[config.mk]
export PLATFORM = asap7
export DESIGN_NAME = truth_table_scanner
export DESIGN_NICKNAME = d
export VERILOG_FILES = /design/src/rtl/truth_table_scanner_pkg.sv /design/src/rtl/truth_table_scanner_tt_sequencer.sv /design/src/rtl/truth_table_scanner.sv
export SDC_FILE = /design/constraint.sdc
export NUM_CORES = 1
export LEC_CHECK = 0
export ABC_AREA = 1
export BUFFER_PORTS_ARGS = -buffer_cell BUFx2_ASAP7_75t_R
export CAP_MARGIN = 20
export CORE_UTILIZATION = 59
export CORNER = WC
export DETAILED_ROUTE_END_ITERATION = 10
export GPL_TIMING_DRIVEN = 1
export PLACE_DENSITY = 0.85
export SYNTH_ARGS = -nofsm -noshare
export SYNTH_HDL_FRONTEND = slang
export SYNTH_SLANG_ARGS = --single-unit
[constraint.sdc]
# times in ps, capacitances in fF
create_clock -name clk -period 925 [get_ports clk]
set_input_delay 46.25 -clock clk [delete_from_list [all_inputs] [get_ports clk]]
set_output_delay 46.25 -clock clk [all_outputs]
set_load 1 [all_outputs]
[src/rtl/truth_table_scanner_pkg.sv]
// Shared definitions for the truth-table scanner: FSM encoding, default sizes
// and the golden tables of the fxyz function set (bit i = output at {x,y,z}==i).
package truth_table_scanner_pkg;

  localparam int N_FUNCS_DEF = 5;
  localparam int N_IN_DEF    = 3;
  localparam int TT_DEF      = 1 << N_IN_DEF;

  typedef enum logic [2:0] {
    S_IDLE   = 3'd0,
    S_DRIVE  = 3'd1,
    S_WAIT   = 3'd2,
    S_SAMPLE = 3'd3,
    S_CHECK  = 3'd4,
    S_DONE   = 3'd5
  } state_t;

  localparam logic [TT_DEF-1:0] FXYZ_A = 8'h04;
  localparam logic [TT_DEF-1:0] FXYZ_B = 8'h80;
  localparam logic [TT_DEF-1:0] FXYZ_C = 8'h45;
  localparam logic [TT_DEF-1:0] FXYZ_D = 8'hA2;
  localparam logic [TT_DEF-1:0] FXYZ_E = 8'hCD;

  localparam logic [N_FUNCS_DEF*TT_DEF-1:0] FXYZ_GOLDEN =
    {FXYZ_E, FXYZ_D, FXYZ_C, FXYZ_B, FXYZ_A};

endpackage

[src/rtl/truth_table_scanner_tt_sequencer.sv]
// Input-combination sequencer: walks idx 0..TT-1, drives the xyz bus and times
// the settle interval before each sample.
module tt_sequencer #(
  parameter int N_IN   = 3,
  parameter int SETTLE = 1
) (
  input  logic            clk,
  input  logic            reset,
  input  logic            clear,
  input  logic            drive,
  input  logic            wait_en,
  input  logic            advance,
  output logic [N_IN-1:0] xyz,
  output logic            sample_go,
  output logic            last
);

  localparam int TT = 1 << N_IN;
  localparam int CW = (SETTLE > 0) ? $clog2(SETTLE + 1) : 1;

  // One extra bit keeps the terminal compare free of wrap-around.
  logic [N_IN:0]   idx;
  logic [CW-1:0]   cnt;

  // NOTE: sequential state uses non-blocking assignments so every register
  // samples the pre-edge value of its neighbours, independent of statement order.
  always_ff @(posedge clk) begin
    if (reset) begin
      idx <= '0;
      cnt <= '0;
      xyz <= '0;
    end else begin
      if (clear)        idx <= '0;
      else if (advance) idx <= idx + (N_IN+1)'(1);

      if (drive) begin
        xyz <= idx[N_IN-1:0];
        cnt <= CW'(SETTLE);
      end else if (wait_en) begin
        cnt <= cnt - CW'(1);
      end
    end
  end

  // Asserted on the WAIT cycle whose decrement brings the counter to zero.
  assign sample_go = (SETTLE == 0) || (cnt == CW'(1));
  assign last      = (idx == (N_IN+1)'(TT - 1));

endmodule

[src/rtl/truth_table_scanner.sv]
// Self-checking scanner around a combinational function set: sweeps {x,y,z},
// captures one truth table per function and compares it with a golden table.
module truth_table_scanner
  import truth_table_scanner_pkg::*;
#(
  parameter int N_FUNCS = N_FUNCS_DEF,
  parameter int N_IN    = N_IN_DEF,
  parameter int SETTLE  = 1
) (
  input  logic                         clk,
  input  logic                         reset,
  input  logic                         start,
  input  logic [N_FUNCS*(1<<N_IN)-1:0] expected,
  input  logic [N_FUNCS-1:0]           s_in,
  output logic [N_IN-1:0]              xyz,
  output logic                         busy,
  output logic                         done,
  output logic [N_FUNCS*(1<<N_IN)-1:0] table_out,
  output logic [N_FUNCS-1:0]           mismatch,
  output logic                         pass
);

  localparam int TT = 1 << N_IN;

  state_t state, state_next;
  logic   sample_go, last;

  logic [N_FUNCS-1:0][TT-1:0] tables;
  logic [N_FUNCS-1:0][TT-1:0] exp_tables;
  logic [N_FUNCS-1:0]         mis_vec;

  tt_sequencer #(
    .N_IN   (N_IN),
    .SETTLE (SETTLE)
  ) u_seq (
    .clk       (clk),
    .reset     (reset),
    .clear     (state == S_IDLE && start),
    .drive     (state == S_DRIVE),
    .wait_en   (state == S_WAIT),
    .advance   (state == S_SAMPLE && !last),
    .xyz       (xyz),
    .sample_go (sample_go),
    .last      (last)
  );

  always_ff @(posedge clk) begin
    if (reset) state <= S_IDLE;
    else       state <= state_next;
  end

  // NOTE: next state gets a default before the case so no path leaves it
  // unassigned, which would otherwise infer a latch.
  always_comb begin
    state_next = state;
    case (state)
      S_IDLE:   if (start) state_next = S_DRIVE;
      S_DRIVE:  state_next = (SETTLE == 0) ? S_SAMPLE : S_WAIT;
      S_WAIT:   if (sample_go) state_next = S_SAMPLE;
      S_SAMPLE: state_next = last ? S_CHECK : S_DRIVE;
      S_CHECK:  state_next = S_DONE;
      S_DONE:   state_next = S_IDLE;
      default:  state_next = S_IDLE;
    endcase
  end

  assign done       = (state == S_DONE);
  assign exp_tables = expected;
  assign table_out  = tables;

  // Case inequality so an unknown captured bit is reported as a mismatch.
  always_comb begin
    mis_vec = '0;
    for (int f = 0; f < N_FUNCS; f++)
      mis_vec[f] = (tables[f] !== exp_tables[f]);
  end

  // NOTE: the capture tables are reset explicitly because a mid-scan reset
  // must discard any partial table visible on table_out.
  always_ff @(posedge clk) begin
    if (reset) begin
      busy     <= 1'b0;
      tables   <= '0;
      mismatch <= '0;
      pass     <= 1'b0;
    end else begin
      case (state)
        S_IDLE: if (start) begin
          busy   <= 1'b1;
          tables <= '0;
        end
        S_SAMPLE: for (int f = 0; f < N_FUNCS; f++) tables[f][xyz] <= s_in[f];
        S_CHECK: begin
          mismatch <= mis_vec;
          pass     <= ~|mis_vec;
        end
        S_DONE:  busy <= 1'b0;
        default: ;
      endcase
    end
  end

endmodule
==> results of run 1 <==
==> sequential cells by signal, indices dropped and copies added, names as in the netlist <==
signal           flops
u_seq.idx            4
state                3
pass                 1
u_seq.sample_go      1
u_seq.xyz            3
busy                 1
mismatch             5
table_out           40
==> cells in the final DEF, fill, tap and decap left out, drive strengths merged <==
| master | instances |
|---|---|
| OR3 | 49 |
| NOR3 | 1 |
| OR2 | 1 |
| BUF | 114 |
| OA211 | 1 |
| AOI22 | 2 |
| AND2 | 3 |
| NAND3 | 4 |
| INV | 70 |
| OA21 | 27 |
| AND3 | 8 |
| DFFHQN | 58 |
| NAND2 | 63 |
| AO21 | 4 |
| AOI211 | 1 |
| XOR2 | 40 |
| AOI21 | 42 |
| NOR2 | 15 |
==> through the flow <==
| step | hold slack [ps] | instance area, um^2 | worst slack, ps | power [mW] |
|---|---|---|---|---|
| floorplan | 67.71 | 49.72 | 592.6 | 0.08654 |
| global placement | 87.44 | 57.47 | 515.5 | 0.09164 |
| detailed placement | 87.32 | 57.47 | 504.0 | 0.09196 |
| CTS | 14.64 | 59.09 | 497.6 | 0.1328 |
| global route | 12.17 | 59.09 | 482.3 | 0.1361 |
| finish | 15.43 | 59.09 | 497.7 | 0.1329 |
==> final timing paths <==
check | start | endpoint | slack, ps | cells past startpoint
min | start | state[0]$_SDFFE_PP0P_ | 15 | 4
min reg2reg | mismatch[4]$_SDFFE_PP0P_ | mismatch[4]$_SDFFE_PP0P_ | 88 | 1
max reg2reg | state[1]$_SDFFE_PP0P_ | u_seq.idx[0]$_SDFFE_PP0P_ | 498 | 7
max | state[1]$_SDFFE_PP0P_ | u_seq.idx[0]$_SDFFE_PP0P_ | 498 | 7
==> critical path, cell delays in order (launching register included) <==
cell and delay, ps:
DFFHQNx1 113, INVx2 25, AND3x4 47, INVx3 75, AO21x2 69, NOR2x1 25
INVx1 17, AND3x1 35
==> final cells by class <==
class	count	area (um^2)	share of cell area [%]
well taps	66	1.925	3.257
repair buffers	99	7.232	12.24
multi-input cells	261	28.21	47.74
clock buffers	15	1.618	2.739
inverters	70	3.193	5.403
flip-flops and latches	58	16.91	28.62
==> power groups by stage <==
| stage | registers, mW | clock network (mW) | logic, mW |
|---|---|---|---|
| floorplan | 0.0646 | 0 | 0.0219 |
| global placement | 0.0648 | 0 | 0.0269 |
| detailed placement | 0.0648 | 0 | 0.0271 |
| CTS | 0.0623 | 0.0433 | 0.0272 |
| global route | 0.0624 | 0.0453 | 0.0284 |
| finish | 0.0623 | 0.0433 | 0.0272 |
==> metal layers <==
layer,GRT usage (%),share of wire (%),vias to the layer above,routed length (um)
M2,21.56,36,1864,360
M5,3.978,5.4,0,54
M6,0,0,0,0
M4,3.312,11,60,107
M1,-,-,1462,-
M3,20.07,48,235,487
M7,0,0,-,0
==> logic make-up (layout without fill, tap and decap cells) <==
kind of cell / after synthesis / after routing / share of synthesized area, %
buf+inv: 83 / 184 / 9.238
compound gates: 77 / 77 / 17.30
simple gates: 144 / 144 / 26.54
xor+xnor: 40 / 40 / 12.90
flops: 58 / 58 / 34.02
==> flow_summary.yaml, run 1 <==
sta:
  post-route-period-util_pct: 46.20
  max_freq_mhz: 2340
  finalClockSkew_ps: 9.641
  post-route-min-period_ps: 427.3
  drv_slew: 0
  setup_viol: 0
  setup-tns-final_ps: 0
  finalHoldViolCount: 0
  rsz0062_at_grt: "false"
  worstMarginPinSlew_ps: 186.1
  max-slew-margin-rel_pct: 41.84
layout:
  drive_gt1_share_pct: 38.97
  insertedDiodeCount: 0
  finalNonFillerCells: 569
  fillers: 428
  layout.nets: 547
  final_util_pct: 72.67
  syn2layout_area_growth_pct: 18.86
die:
  initial_core_util_pct: 61.14
  dieArea_um2: 125.0
  core_um2: 81.31
  dieHeight_um: 11.18
  num_rows: 33
  io_pins: 99
  die_width_um: 11.18
logic_synthesis:
  yosysTopAreaCell: "DFFHQNx1"
  synth_commonest_cells: "63 x INVx1, 62 x NAND2x1, 58 x DFFHQNx1, 49 x OR3x1, 42 x AOI21x1"
  synth_nets: 450
  synth-async-reset-ratio_pct: 0
  ys_ff_latch: 58
  synth-seq-area-share_pct: 34.02
  syn_area_per_cell_um2: 0.1237
  ys_warn_count: 1
  ys_types: 27
  synth.area.top_cells: "DFFHQNx1 34%, XOR2x2 13%, NAND2x1 11%, AOI21x1 9.9%, OR3x1 8.6%"
  postSynthCellCount: 402
  synth_top_area_share_pct: 34.02
  synthesis.area_um2: 49.72
  ys.flop_type: "DFFHQNx1"
  synth.most_common_cell: "INVx1"
routing:
  num_vias: 3621
  via_per_inst: 6.364
  ant_nets: 0
  dr.pass1.iters: 3
  routed_wl_um: 1008
  drtIter0Drc: 109
  drc: 0
  avgRoutedWirePerCell_um: 1.772
clock_network:
  cts_sinks: 58
  worstSkewPairLatency_ps: 93
  clk_pin_slew_ps: 40
  htree_levels: 3
  clockRootBuffer: "BUFx2"
  hold_buffers: 0
  cts_tree: "built"
  cts.repair.resized: 0
  cts_max_path_buffers: 2
  postCtsSetupRepairBufs: 0
  numCtsBuffers: 9
power_and_ir_drop:
  p_per_area_mw_per_mm2: 2250
  swShare_pct: 27.72
  p_leak_nw: 747.0
  seqPwrFrac_pct: 46.9
  p_sw_mw: 0.03685
  pwr-share-comb_pct: 20.5
  intPower_mw: 0.09534
  peakVddDrop_mv: 0.8786
  clkPwrFrac_pct: 32.6
placed_design:
  hpwl_um: 812.7
  gp_congestion: 0.5493
  numPortBuffers: 98
  placedCellCount: 554
global_route:
  track_usage_pct: 10.03
  grt_first_pass_wirelength_um: 1589
  grt_pass1_vias: 3451
  overflow: 0
  grt_max_degree: 51
worst_setup_path:
  cp_data_required_time_ps: 993
  critPathKind: "flip-flop to flip-flop"
  cp_max_fo: 50
  start_kind: "flip-flop"
  cp-end-kind: "flip-flop"
  crit_arrival_ps: 496
min_path:
  hold_path_class: "primary input to flip-flop"
run_status:
  outcome: "finished clean"
job:
  drv_cap: 0
Note: power is estimated with default switching activity, not from simulation.
==> inputs of run 2 (changes only) <==
--- a/config.mk
+++ b/config.mk
@@ -8,11 +8,11 @@
 export ABC_AREA = 1
 export BUFFER_PORTS_ARGS = -buffer_cell BUFx2_ASAP7_75t_R
 export CAP_MARGIN = 20
-export CORE_UTILIZATION = 59
+export CORE_UTILIZATION = 49
 export CORNER = WC
 export DETAILED_ROUTE_END_ITERATION = 10
 export GPL_TIMING_DRIVEN = 1
-export PLACE_DENSITY = 0.85
+export PLACE_DENSITY = 0.75
 export SYNTH_ARGS = -nofsm -noshare
 export SYNTH_HDL_FRONTEND = slang
 export SYNTH_SLANG_ARGS = --single-unit
==> constraint.sdc (replaced) <==
# times in ps, capacitances in fF
create_clock -name clk -period 381 [get_ports clk]
set_input_delay 19.05 -clock clk [delete_from_list [all_inputs] [get_ports clk]]
set_output_delay 19.05 -clock clk [all_outputs]
set_load 1 [all_outputs]
==> flow_summary.yaml, run 2 (synthesis gave the netlist of run 1 again) <==
worst_setup_path:
  cp_data_required_time_ps: 447
  cp-end-kind: "flip-flop"
  path_delay_family: "flip-flops"
  ff2ff_path_depth: 6
  critPathSlowestCell: "DFFHQNx1"
  max_stage_delay_ps: 113
  cp_num_buf_inv: 3
  cp_max_fo: 21
  crit_arrival_ps: 430
  path_depth: 6
  critPathKind: "flip-flop to flip-flop"
  path_cells: "INVx2 > AND3x4 > INVx4 > BUFx3 > OR3x1 > AOI21x1"
  start_kind: "flip-flop"
routing:
  dr.pass1.iters: 2
  via_per_inst: 6.302
  num_vias: 3693
  drtIter0Drc: 132
  ant_nets: 0
  avgRoutedWirePerCell_um: 1.749
  routed_wl_um: 1025
  drc: 0
power_and_ir_drop:
  p_leak_nw: 757.2
  p_per_area_mw_per_mm2: 5335
  peakVddDrop_mv: 1.729
sta:
  post-route-min-period_ps: 364.2
  setup-tns-final_ps: 0
  finalClockSkew_ps: 9.159
  drv_slew: 0
  max-slew-margin-rel_pct: 38.17
  post-route-period-util_pct: 95.60
  fin_ws_ps: 16.77
  worstMarginPinSlew_ps: 197.9
  max_freq_mhz: 2746
  finalHoldViolCount: 0
  hold_ws_ps: 6.471
  rsz0062_at_grt: "false"
  setup_viol: 0
die:
  io_pins: 99
  die_width_um: 12.07
  core_um2: 100.3
  dieArea_um2: 145.7
  initial_core_util_pct: 49.55
  dieHeight_um: 12.07
  num_rows: 37
layout:
  final_common_cell: "BUFx2"
  largest_reg_flops: 40
  fin_area_um2: 59.95
  insertedDiodeCount: 0
  fillers: 579
  syn2layout_area_growth_pct: 20.59
  layout.cells.most_common_list: "114 x BUFx2, 63 x INVx1, 62 x NAND2x1"
  drive_gt1_share_pct: 40.23
  layout.nets: 555
  final_util_pct: 59.75
global_route:
  grt_first_pass_wirelength_um: 1651
  overflow: 0
  track_usage_pct: 8.771
  grt_max_degree: 44
  grt_pass1_vias: 3585
placed_design:
  numPortBuffers: 98
  placed_cell_area_um2: 58.13
  gp_congestion: 0.5341
  place_ws_ps: 13.29
  hpwl_um: 806.9
clock_network:
  numCtsBuffers: 9
  clk_pin_slew_ps: 48
  worstSkewPairLatency_ps: 94
  cts_max_path_buffers: 2
  cts_sinks: 58
  htree_levels: 3
  cts_tree: "built"
  clockRootBuffer: "BUFx2"
min_path:
  hold_path_class: "primary input to flip-flop"
  hold_depth: 4
job:
  drv_cap: 0
run_status:
  outcome: "finished clean"
[run 2: changes by cell type in the layout (fill, tap and decap cells not counted), sizes merged]
cell  delta
BUF      +9
[run 2: final timing paths]
kind,slack [ps],endpoint,startpoint
setup / recovery,17,table_out[21]$_SDFFE_PP0P_,state[1]$_SDFFE_PP0P_
hold reg to reg,90,mismatch[4]$_SDFFE_PP0P_,mismatch[4]$_SDFFE_PP0P_
hold / removal,6,table_out[23]$_SDFFE_PP0P_,s_in[2]
setup reg to reg,17,table_out[21]$_SDFFE_PP0P_,state[1]$_SDFFE_PP0P_
[run 2: worst min-delay path, stage by stage]
cell,delay [ps]
BUFx2,23
INVx1,34
OR3x1,37
AOI21x1,14
[run 2: where the power goes]
part           internal [mW]  total [mW]  switching (mW)
logic                 0.0300      0.0681          0.0376
clock network         0.0506       0.101          0.0501
registers              0.147       0.151         0.00422
total                  0.227       0.320          0.0919
[run 2: routing by layer]
| layer | GRT usage (%) | vias up | wire, um |
|---|---|---|---|
| M1 | - | 1479 | - |
| M2 | 18.84 | 1930 | 380 |
| M3 | 17.62 | 219 | 495 |
| M4 | 2.918 | 65 | 94 |
| M5 | 3.577 | 0 | 54 |
| M6 | 0 | 0 | 0 |
| M7 | 0 | - | 0 |
[run 2: per-stage QoR]
stage / power [mW] / std cells
3_5_place_dp: 0.2246 / 567
3_3_place_gp: 0.2241 / 567
4_1_cts: 0.3203 / 585
6_report: 0.3198 / 586
2_1_floorplan: 0.2092 / 402
5_1_grt: 0.3287 / 586
[run 2: repair_timing]
item                                    in CTS  in global routing
hold buffers                                 2                  1
setup buffers                                0                  0
endpoints found under the hold margin        1                  1
endpoints found under the setup margin       0                 34
gates resized for setup                      0                  3
[run 2: cell type report]
class | instances | area, um^2 | area share, %
multi-input combinational | 261 | 28.23 | 47.08
sequential | 58 | 16.91 | 28.21
tap | 74 | 2.158 | 3.599
clock buffer | 16 | 1.560 | 2.602
timing repair buffer | 107 | 7.888 | 13.16
inverter | 70 | 3.208 | 5.350
==> inputs of run 3 (changes only) <==
--- a/config.mk
+++ b/config.mk
@@ -13,6 +13,7 @@
 export DETAILED_ROUTE_END_ITERATION = 10
 export GPL_TIMING_DRIVEN = 1
 export PLACE_DENSITY = 0.75
+export RECOVER_POWER = 100
 export SYNTH_ARGS = -nofsm -noshare
 export SYNTH_HDL_FRONTEND = slang
 export SYNTH_SLANG_ARGS = --single-unit
==> flow_summary.yaml, run 3 (synthesis gave the netlist of run 1 again) <==
sta:
  post-route-min-period_ps: 364.1
  max_freq_mhz: 2746
  max-slew-margin-rel_pct: 38.17
  setup-tns-final_ps: 0
  finalClockSkew_ps: 9.159
  post-route-period-util_pct: 95.58
  worstMarginPinSlew_ps: 197.9
  fin_ws_ps: 16.85
  rsz0062_at_grt: "false"
  setup_viol: 0
  drv_slew: 0
  finalHoldViolCount: 0
clock_network:
  clk_pin_slew_ps: 48
  numCtsBuffers: 9
  cts_sinks: 58
  cts_tree: "built"
  cts_max_path_buffers: 2
  htree_levels: 3
  worstSkewPairLatency_ps: 94
  clockRootBuffer: "BUFx2"
worst_setup_path:
  cp-end-kind: "flip-flop"
  cp_data_required_time_ps: 447
  path_cells: "INVx2 > AND3x4 > INVx4 > BUFx3 > OR3x1 > AOI21x1"
  start_kind: "flip-flop"
  critPathSlowestCell: "DFFHQNx1"
  crit_arrival_ps: 430
  max_stage_delay_ps: 113
  r2r_slack_ps: 17
  cp_max_fo: 21
  critPathKind: "flip-flop to flip-flop"
power_and_ir_drop:
  clkPwrFrac_pct: 31.5
  swShare_pct: 28.69
  p_sw_mw: 0.09168
  pwr-share-comb_pct: 21.3
  p_per_area_mw_per_mm2: 5335
  p_leak_nw: 753.9
  seqPwrFrac_pct: 47.2
  intPower_mw: 0.2271
  peakVddDrop_mv: 1.729
die:
  die_width_um: 12.07
  dieArea_um2: 145.7
  dieHeight_um: 12.07
  io_pins: 99
  initial_core_util_pct: 49.55
  core_um2: 100.3
  num_rows: 37
routing:
  wl_m3_um: 495
  m2_length_um: 380
  via_per_inst: 6.302
  ant_nets: 0
  routed_wl_um: 1025
  num_vias: 3693
  avgRoutedWirePerCell_um: 1.749
  routed-wl-m4_um: 94
  dr.pass1.iters: 2
  drtIter0Drc: 132
  drc: 0
run_status:
  outcome: "finished clean"
layout:
  fillers: 583
  fin_area_um2: 59.89
  final_common_cell: "BUFx2"
  syn2layout_area_growth_pct: 20.47
  drive_gt1_share_pct: 39.45
  insertedDiodeCount: 0
  finalNonFillerCells: 586
  largest_reg_flops: 40
  layout.cells.most_common_list: "114 x BUFx2, 67 x INVx1, 62 x NAND2x1"
  layout.nets: 555
  final_util_pct: 59.69
min_path:
  hold_path_class: "primary input to flip-flop"
placed_design:
  placedCellCount: 567
  place_ws_ps: 13.29
  hpwl_um: 806.9
  numPortBuffers: 98
  placed_cell_area_um2: 58.13
  gp_congestion: 0.5341
global_route:
  track_usage_pct: 8.771
  overflow: 0
  grt_max_degree: 44
  grt_pass1_vias: 3585
  grt_first_pass_wirelength_um: 1651
job:
  drv_cap: 0
run 3: repair_timing:
item,CTS,global route
endpoints found under the setup margin,0,34
endpoints found under the hold margin,1,1
gates resized for setup,0,3
setup buffers,0,0
hold buffers,2,1
run 3: worst paths after layout:
kind	startpoint	endpoint	cells after the start
worst max-delay path	state[1]$_SDFFE_PP0P_	table_out[21]$_SDFFE_PP0P_	6
worst min-delay path	s_in[2]	table_out[23]$_SDFFE_PP0P_	4
worst max register to register	state[1]$_SDFFE_PP0P_	table_out[21]$_SDFFE_PP0P_	6
worst min register to register	mismatch[4]$_SDFFE_PP0P_	mismatch[4]$_SDFFE_PP0P_	1
run 3: critical path, delay by kind of cell, from the launching register on:
family          cells  cell delay (ps)
flops               1              113
buf+inv             3              103
simple gates        2               99
compound gates      1               19
run 3: power groups by stage:
| stage | combinational [mW] | clock (mW) | sequential, mW |
|---|---|---|---|
| 2_1_floorplan | 0.0525 | 0 | 0.157 |
| 3_3_place_gp | 0.0671 | 0 | 0.157 |
| 3_5_place_dp | 0.0675 | 0 | 0.157 |
| 4_1_cts | 0.0680 | 0.101 | 0.151 |
| 5_1_grt | 0.0709 | 0.107 | 0.151 |
| 6_report | 0.0681 | 0.101 | 0.151 |
run 3: routing by layer:
metal / up-vias / GRT usage, % / share of wire (%)
M2: 1930 / 18.84 / 37
M3: 219 / 17.62 / 48
M7: - / 0 / 0
M1: 1479 / - / -
M6: 0 / 0 / 0
M5: 0 / 3.577 / 5.3
M4: 65 / 2.918 / 9.2
run 3: cell type report:
cell class,count,area (um^2),area share [%]
sequential,58,16.91,28.24
multi-input combinational,261,28.23,47.13
tap,74,2.158,3.603
inverter,70,3.149,5.258
clock buffer,16,1.560,2.605
timing repair buffer,107,7.888,13.17
run 3: stage by stage:
| step | power (mW) | hold slack, ps |
|---|---|---|
| 5_1_grt | 0.3283 | 5.487 |
| 2_1_floorplan | 0.2092 | 40.51 |
| 3_5_place_dp | 0.2246 | 82.45 |
| 4_1_cts | 0.3203 | 3.064 |
| 3_3_place_gp | 0.2241 | 81.87 |
| 6_report | 0.3195 | 6.471 |
